[config.mk]
export PLATFORM = asap7
export DESIGN_NAME = instr_fetch_seq
export DESIGN_NICKNAME = d
export VERILOG_FILES = /design/src/rtl/instr_fetch_seq.sv
export SDC_FILE = /design/constraint.sdc
export NUM_CORES = 1
export LEC_CHECK = 0
export ABC_AREA = 1
export BUFFER_PORTS_ARGS = -buffer_cell BUFx2_ASAP7_75t_R
export CAP_MARGIN = 20
export CORE_ASPECT_RATIO = 1.2
export CORE_MARGIN = 1.2
export CORE_UTILIZATION = 45
export CORNER = TC
export CTS_BUF_LIST = BUFx4_ASAP7_75t_R BUFx8_ASAP7_75t_R
export CTS_CLUSTER_SIZE = 10
export DETAILED_ROUTE_END_ITERATION = 7
export PLACE_DENSITY_LB_ADDON = 0.05
export SLEW_MARGIN = 20
export SYNTH_ARGS = -nofsm -noshare
export SYNTH_HDL_FRONTEND = slang
export SYNTH_SLANG_ARGS = --single-unit
export TNS_END_PERCENT = 20
[constraint.sdc]
# times in ps, capacitances in fF
create_clock -name clk -period 436 [get_ports clk]
set_clock_uncertainty 15 [all_clocks]
set_input_delay 43.6 -clock clk [delete_from_list [all_inputs] [get_ports clk]]
set_output_delay 43.6 -clock clk [all_outputs]
set_load 1 [all_outputs]
[src/rtl/instr_fetch_seq.sv]
// rtl/instr_fetch_seq.sv - PC ownership, instruction fetch handshake and sequencing for the lab CPU.
// Optional fetch timeout enabled by defining FETCH_TIMEOUT_EN.
module instr_fetch_seq #(
  parameter int ADDR_W  = 8,
  parameter int IMM_W   = 8,
  parameter int TIMEOUT = 15
) (
  input  logic              clk,
  input  logic              rst_n,
  input  logic              run,
  output logic              imem_req,
  output logic [ADDR_W-1:0] imem_addr,
  input  logic              imem_ack,
  input  logic [15:0]       imem_data,
  output logic [3:0]        op,
  output logic [15:0]       instr,
  output logic              instr_valid,
  input  logic              branch,
  input  logic              jump,
  input  logic              stall,
  output logic [ADDR_W-1:0] pc,
  output logic              halted,
  output logic [15:0]       retired,
  output logic              fetch_err
);

  typedef enum logic [1:0] {IDLE, FETCH, EXEC, HALT} state_t;

  state_t            state;
  logic [ADDR_W-1:0] br_off;
  logic [ADDR_W-1:0] pc_next;

  assign imem_addr = pc;
  assign op        = instr[15:12];
  assign br_off    = ADDR_W'($signed(instr[IMM_W-1:0]));

  // Jump outranks branch; all arithmetic wraps at the PC width.
  always_comb begin
    if (jump) begin
      pc_next = instr[ADDR_W-1:0];
    end else if (branch) begin
      pc_next = pc + ADDR_W'(1) + br_off;
    end else begin
      pc_next = pc + ADDR_W'(1);
    end
  end

`ifdef FETCH_TIMEOUT_EN
  localparam int CNT_W = $clog2(TIMEOUT + 1);

  logic [CNT_W-1:0] tmo_cnt;
  logic             tmo_hit;

  assign tmo_hit = (tmo_cnt == CNT_W'(TIMEOUT - 1));

  // Counts ack-less FETCH cycles; cleared whenever we are outside FETCH.
  always_ff @(posedge clk or negedge rst_n) begin
    if (!rst_n) begin
      tmo_cnt <= '0;
    end else if (state != FETCH) begin
      tmo_cnt <= '0;
    end else if (!imem_ack && !tmo_hit) begin
      tmo_cnt <= tmo_cnt + CNT_W'(1);
    end
  end
`else
  assign fetch_err = (TIMEOUT < 0);
`endif

  always_ff @(posedge clk or negedge rst_n) begin
    if (!rst_n) begin
      state       <= IDLE;
      pc          <= '0;
      instr       <= '0;
      imem_req    <= 1'b0;
      instr_valid <= 1'b0;
      halted      <= 1'b0;
      retired     <= '0;
`ifdef FETCH_TIMEOUT_EN
      fetch_err   <= 1'b0;
`endif
    end else begin
      case (state)
        IDLE: begin
          if (run) begin
            state    <= FETCH;
            imem_req <= 1'b1;
          end
        end
        FETCH: begin
          if (imem_ack) begin
            instr       <= imem_data;
            imem_req    <= 1'b0;
            instr_valid <= 1'b1;
            state       <= EXEC;
          end
`ifdef FETCH_TIMEOUT_EN
          else if (tmo_hit) begin
            imem_req  <= 1'b0;
            fetch_err <= 1'b1;
            halted    <= 1'b1;
            state     <= HALT;
          end
`endif
        end
        EXEC: begin
          if (!stall) begin
            instr_valid <= 1'b0;
            if (retired != 16'hFFFF) begin
              retired <= retired + 16'd1;
            end
            if (op == 4'hF) begin
              halted <= 1'b1;
              state  <= HALT;
            end else begin
              pc <= pc_next;
              if (run) begin
                state    <= FETCH;
                imem_req <= 1'b1;
              end else begin
                state <= IDLE;
              end
            end
          end
        end
        HALT: begin
          imem_req    <= 1'b0;
          instr_valid <= 1'b0;
          halted      <= 1'b1;
        end
        default: state <= IDLE;
      endcase
    end
  end

endmodule
==> results.toml, run 1 <==
[route]
drt-vias-per-instance = 5.92
wire_per_inst_um = 1.67
drtPass1Iterations = 3
vias = 3152
drt_first_iter_violations = 33
ant_nets = 0
wirelength_um = 887
drc = 0

[grt]
grt_pass1_wl_mm = 1.43
gr-usage-m2 = 0.148
grt_max_degree = 46
grt_overflow = 0
grt-busiest-layer = "M3"
grt.total_usage = 0.0764
m4_usage = 0.0244
use_m3 = 0.169
grt_pass1_vias = 3062

[pwr]
irDropWorstVdd_v = 0.00330
p_leak_uw = 0.0366
p_per_area_nw_per_um2 = 13000

[setup_path]
end_kind = "register"
rrSetupSlack_ps = 71
worstPathArrival_ps = 391
crit_fanout = 4
crit_type = "register to register"
required_ps = 462
start_kind = "register"
r2r_start = "imem_addr[0]"
r2r_end = "imem_addr[6]"
r2r_cells = 12

[final_layout]
nets = 480
num_antenna_cells = 0
fill_cells = 555
utilization = 0.586
layout-drive-gt1-share = 0.320
syn_to_final_growth_pct = 24.3

[clock_tree]
cts_root_buffer = "BUFx4"
cts_tree = "built"
cts_buffer_depth = 2
cts_htree_levels = 2
cts_buffers = 5
insertion_delay_ps = 57
cts_resized = 0
path_clk_slew_ps = 27
cts_sinks = 45

[hold_path]
hold_end = "instr[14]"
holdPathStages = 3
hold_path.class = "input port to register"
hp-start = "imem_data[14]"

[timing]
max_slew_margin = 0.363
fin_tns_setup_ps = 0
hold_violations = 0
report.final.slew_viol_count = 0
setup_violations = 0
worst_slew_pin_slew_ps = 204
fin_crit_sh = 0.837
layout_min_cycle_time_ps = 365
max_freq_mhz = 2740
rsz0062_at_grt = "no"

[logic_synthesis]
synth.cell_area_um2 = 42.6
synthTopCellsByCount = "INVx1 (62), DFFASRHQNx1 (45), AO21x1 (31)"
seq_area_frac_synth = 0.401
async_flop_share = 1.00
ys_ff_latch = 45
synth_warnings = 1
syn_inst = 329
yosys.area.top_type = "DFFASRHQNx1"
ys_top_cells_by_area = "DFFASRHQNx1 (40%), AO21x1 (6.4%), INVx1 (6.4%)"
avgSynthCellArea_um2 = 0.129
yosysTopAreaCellShare = 0.401
yosysMostFrequentCell = "INVx1"
synth_ff_type = "DFFASRHQNx1"
yosysUniqueCellTypes = 29

[die]
core_area_um2 = 90.3
die_x_um = 11.3
io-pin-count = 79
start_util = 0.471
dieHeight_um = 13.1
num_rows = 38
die_area_um2 = 147

[flow_run]
maxCapViolations = 0

[placement]
dp_hpwl_um = 711
gp_congestion = 0.555
numPortBuffers = 77

[outcome]
status = "finished clean"
==> kinds of logic (layout without fill, tap and decap cells) <==
kind of cell | Yosys count | in the layout | share of synthesized area
other cells | 2 | 46 | 0.00206
fa+ha+maj | 2 | 2 | 0.00959
xor+xnor | 16 | 16 | 0.0610
flops | 45 | 45 | 0.401
simple gates | 96 | 96 | 0.216
compound gates | 84 | 84 | 0.211
buf+inv | 84 | 167 | 0.0997
==> cell usage in the layout (no fill, tap or decap), drive strengths merged <==
| cell type | count |
|---|---|
| AO221 | 4 |
| AND4 | 3 |
| AO32 | 1 |
| NOR2 | 27 |
| OR2 | 1 |
| BUF | 97 |
| TIELO | 1 |
| AO22 | 5 |
| INV | 70 |
| OA21 | 11 |
| XOR2 | 16 |
| NAND3 | 2 |
| NOR3 | 3 |
| FA | 2 |
| TIEHI | 45 |
| AND5 | 1 |
| AOI21 | 14 |
| NAND2 | 21 |
| AOI22 | 2 |
| AO21 | 31 |
| AND2 | 9 |
| DFFASRHQN | 45 |
| OR3 | 4 |
| AND3 | 25 |
| OAI21 | 16 |
==> worst max-delay path, stage by stage, from the launching register on <==
cell	delay, ps
DFFASRHQNx1	82
XOR2x2	44
INVx1	13
FAx1	40
INVx1	26
NAND2x1	15
OA21x2	24
AOI21x1	15
OAI21x1	24
INVx2	11
OAI21x1	14
AOI21x1	12
OAI21x1	14
==> sequential cells by signal (all words and copies together), names as in the netlist <==
register,flops
halted,1
imem_addr,8
imem_req,1
instr,16
instr_valid,1
retired,16
state,2
==> repair_timing <==
action,4_1_cts,5_1_grt
hold endpoints to repair,10,3
setup buffers,0,0
hold buffers,10,3
==> metal layers <==
metal | up-vias | wire length [µm]
M1 | 1243 | -
M2 | 1700 | 292
M3 | 159 | 472
M4 | 50 | 76
M5 | 0 | 45
M6 | 0 | 0
M7 | - | 0
==> worst max path at each step <==
stage / start / endpoint / slack, ps / depth (start not counted)
2_1_floorplan: imem_addr[0] / imem_addr[6] / 84 / 12
3_3_place_gp: imem_addr[0] / imem_addr[6] / 75 / 12
3_5_place_dp: imem_addr[0] / imem_addr[6] / 71 / 12
4_1_cts: imem_addr[0] / imem_addr[6] / 69 / 12
5_1_grt: imem_addr[0] / imem_addr[6] / 53 / 12
6_report: imem_addr[0] / imem_addr[6] / 71 / 12
==> metrics by stage <==
step / std cells / instance area [µm²] / power [µW] / hold WS (ps) / setup WS, ps
final: 532 / 52.9 / 685 / 2.37 / 71.2
after detailed placement: 511 / 51.2 / 627 / 48.7 / 71.0
after global routing: 532 / 52.9 / 720 / 0.0764 / 53.1
after floorplan: 373 / 44.5 / 541 / 7.44 / 83.8
after global placement: 511 / 51.2 / 624 / 48.2 / 75.1
after CTS: 529 / 52.7 / 692 / 0.0785 / 69.4
==> report_power, final <==
| part | internal, µW | leakage [µW] | switching, µW |
|---|---|---|---|
| Sequential | 171 | 0.00776 | 39.1 |
| Combinational | 184 | 0.0280 | 227 |
| Clock | 23.4 | 0.000801 | 40.8 |
| Total | 378 | 0.0366 | 307 |
==> layout make-up <==
type                            count  area, µm²  area share
Multi-Input combinational cell    198       21.2       0.400
Sequential cell                    45       17.1       0.322
Timing Repair Buffer               92       6.74       0.127
Inverter                           67       3.00      0.0568
Tap cell                           76       2.22      0.0419
Tie cell                           46       2.01      0.0380
Clock buffer                        5      0.510     0.00964
Clock inverter                      3      0.204     0.00386
Power figures use the tool's default switching activity.
==> inputs of run 2 (changes only) <==
Clock period 436 ps to 340 ps, I/O delays scaled along.
==> run 2 against run 1 <==
  * The run now ends with negative hold slack unresolved
  * Total power up 33%
  * Worst setup slack worse by 70 ps
  * Sequential share of layout area shrank 0.75 points
  * Routed wire length increased by 0.90%
  * Clock power increased by 39%
  * Non-clock buffer count up 14
  * Cell count up 2.4%
  * Critical path type unchanged
  * Largest power group unchanged
==> results.toml, run 2 (synthesis gave the netlist of run 1 again) <==
[outcome]
violations = "negative hold slack"
status = "finished, violations left"

[pwr]
p_leak_uw = 0.0383
p_per_area_nw_per_um2 = 16900
irDropWorstVdd_v = 0.00460

[route]
drt_first_iter_violations = 72
drt-vias-per-instance = 5.97
vias = 3251
wirelength_um = 895
ant_nets = 0
drc = 0
drtPass1Iterations = 3
wire_per_inst_um = 1.64

[clock_tree]
cts_buffer_depth = 2
insertion_delay_ps = 57
cts_tree = "built"
cts_buffers = 5
path_clk_slew_ps = 24
cts_sinks = 45
cts_root_buffer = "BUFx4"
cts_htree_levels = 2

[timing]
hold-worst-slack_ps = -4.91
max_slew_margin = 0.348
report.final.slew_viol_count = 0
setup_violations = 0
fin_crit_sh = 0.998
max_freq_mhz = 2950
worst_slew_pin_slew_ps = 208
hold_violations = 9
layout_min_cycle_time_ps = 339
rsz0062_at_grt = "yes"

[die]
start_util = 0.471
dieHeight_um = 13.1
core_area_um2 = 90.3
io-pin-count = 79
num_rows = 38
die_x_um = 11.3
die_area_um2 = 147

[setup_path]
cpMaxStageDelayCell = "DFFASRHQNx1"
worstPathArrival_ps = 364
r2r_end = "imem_addr[6]"
slowest_delay_ps = 66
rrSetupSlack_ps = 0.8
crit_fanout = 2
r2r_cells = 12
required_ps = 365
crit_type = "register to register"
crit_chain = "XOR2x2 -> INVx2 -> FAx1 -> INVx1 -> NAND2x1 -> OA21x2 -> AOI21x1 -> OAI21x1 -> INVx2 -> OAI21x1 -> AOI21x1 -> OAI21x1"
r2r_start = "imem_addr[0]"
cpMostUsedCell = "OAI21x1"
end_kind = "register"
start_kind = "register"

[final_layout]
fin_area_um2 = 54.2
syn_to_final_growth_pct = 27.3
most-common-layout-cells = "BUFx2 (93), INVx1 (61), DFFASRHQNx1 (45), TIEHIx1 (45), AO21x1 (31)"
final_common_cell = "BUFx2"
layout-drive-gt1-share = 0.341
num_antenna_cells = 0
nets = 494

[placement]
numPortBuffers = 77
dp_hpwl_um = 712
gp_congestion = 0.538
place_area_um2 = 52.2

[grt]
grt_pass1_wl_mm = 1.46
grt_pass1_vias = 3208
grt_max_degree = 46
grt_overflow = 0
grt.total_usage = 0.0780

[flow_run]
maxCapViolations = 0

[hold_path]
hold_path.class = "input port to asynchronous set/reset pin"
run 2: final cells by class:
| cell class | instances | area [µm²] |
|---|---|---|
| multi-input combinational | 198 | 21.2 |
| inverter | 67 | 3.02 |
| fill | 538 | 36.1 |
| sequential | 45 | 17.1 |
| tie | 46 | 2.01 |
| timing repair buffer | 106 | 7.92 |
| clock buffer | 7 | 0.787 |
| tap | 76 | 2.22 |
run 2: metal layers:
metal	routed length, µm	global-route usage	vias up
M6	0	0	0
M2	306	0.151	1787
M4	66	0.0241	51
M5	44	0.0262	0
M1	-	-	1270
M3	477	0.176	143
M7	0	0	-
run 2: power by group:
| part | internal (µW) | switching (µW) |
|---|---|---|
| logic | 258 | 310 |
| clock network | 41.7 | 47.5 |
| registers | 219 | 37.6 |
| total | 519 | 395 |
run 2: worst max-delay path by stage:
stage | start | endpoint | slack, ps | cells after the start
finish | imem_addr[0] | imem_addr[6] | 0.8 | 12
floorplan | imem_addr[0] | imem_addr[6] | -10 | 12
global route | imem_addr[0] | imem_addr[6] | -8 | 12
CTS | imem_addr[1] | imem_addr[6] | 0.8 | 12
detailed placement | imem_addr[1] | imem_addr[7] | -4 | 11
global placement | imem_addr[1] | imem_addr[7] | 3 | 11
run 2: what timing repair did:
| item | 4_1_cts | 5_1_grt |
|---|---|---|
| hold buffers | 16 | 0 |
| endpoints found under the hold margin | 16 | 0 |
| resized for setup | 0 | 1 |
| setup buffers | 0 | 0 |
| pin swaps | 1 | 4 |
| endpoints found under the setup margin | 2 | 2 |
run 2: per-stage QoR:
stage / std cells / total power [µW] / TNS [ps] / util / setup slack (ps)
finish: 545 / 914 / 0 / 0.600 / 0.848
global route: 545 / 959 / -10.1 / 0.600 / -7.91
CTS: 545 / 922 / 0 / 0.600 / 0.794
detailed placement: 522 / 829 / -7.48 / 0.578 / -3.85
global placement: 522 / 826 / 0 / 0.578 / 2.81
floorplan: 373 / 694 / -18.5 / - / -10.1
run 2: critical path: cells and delay by family, from the launching register on:
kind / cells / cell delay (ps)
xor+xnor: 1 / 42
compound gates: 6 / 100
fa+ha+maj: 1 / 34
flops: 1 / 66
simple gates: 1 / 19
buf+inv: 3 / 46
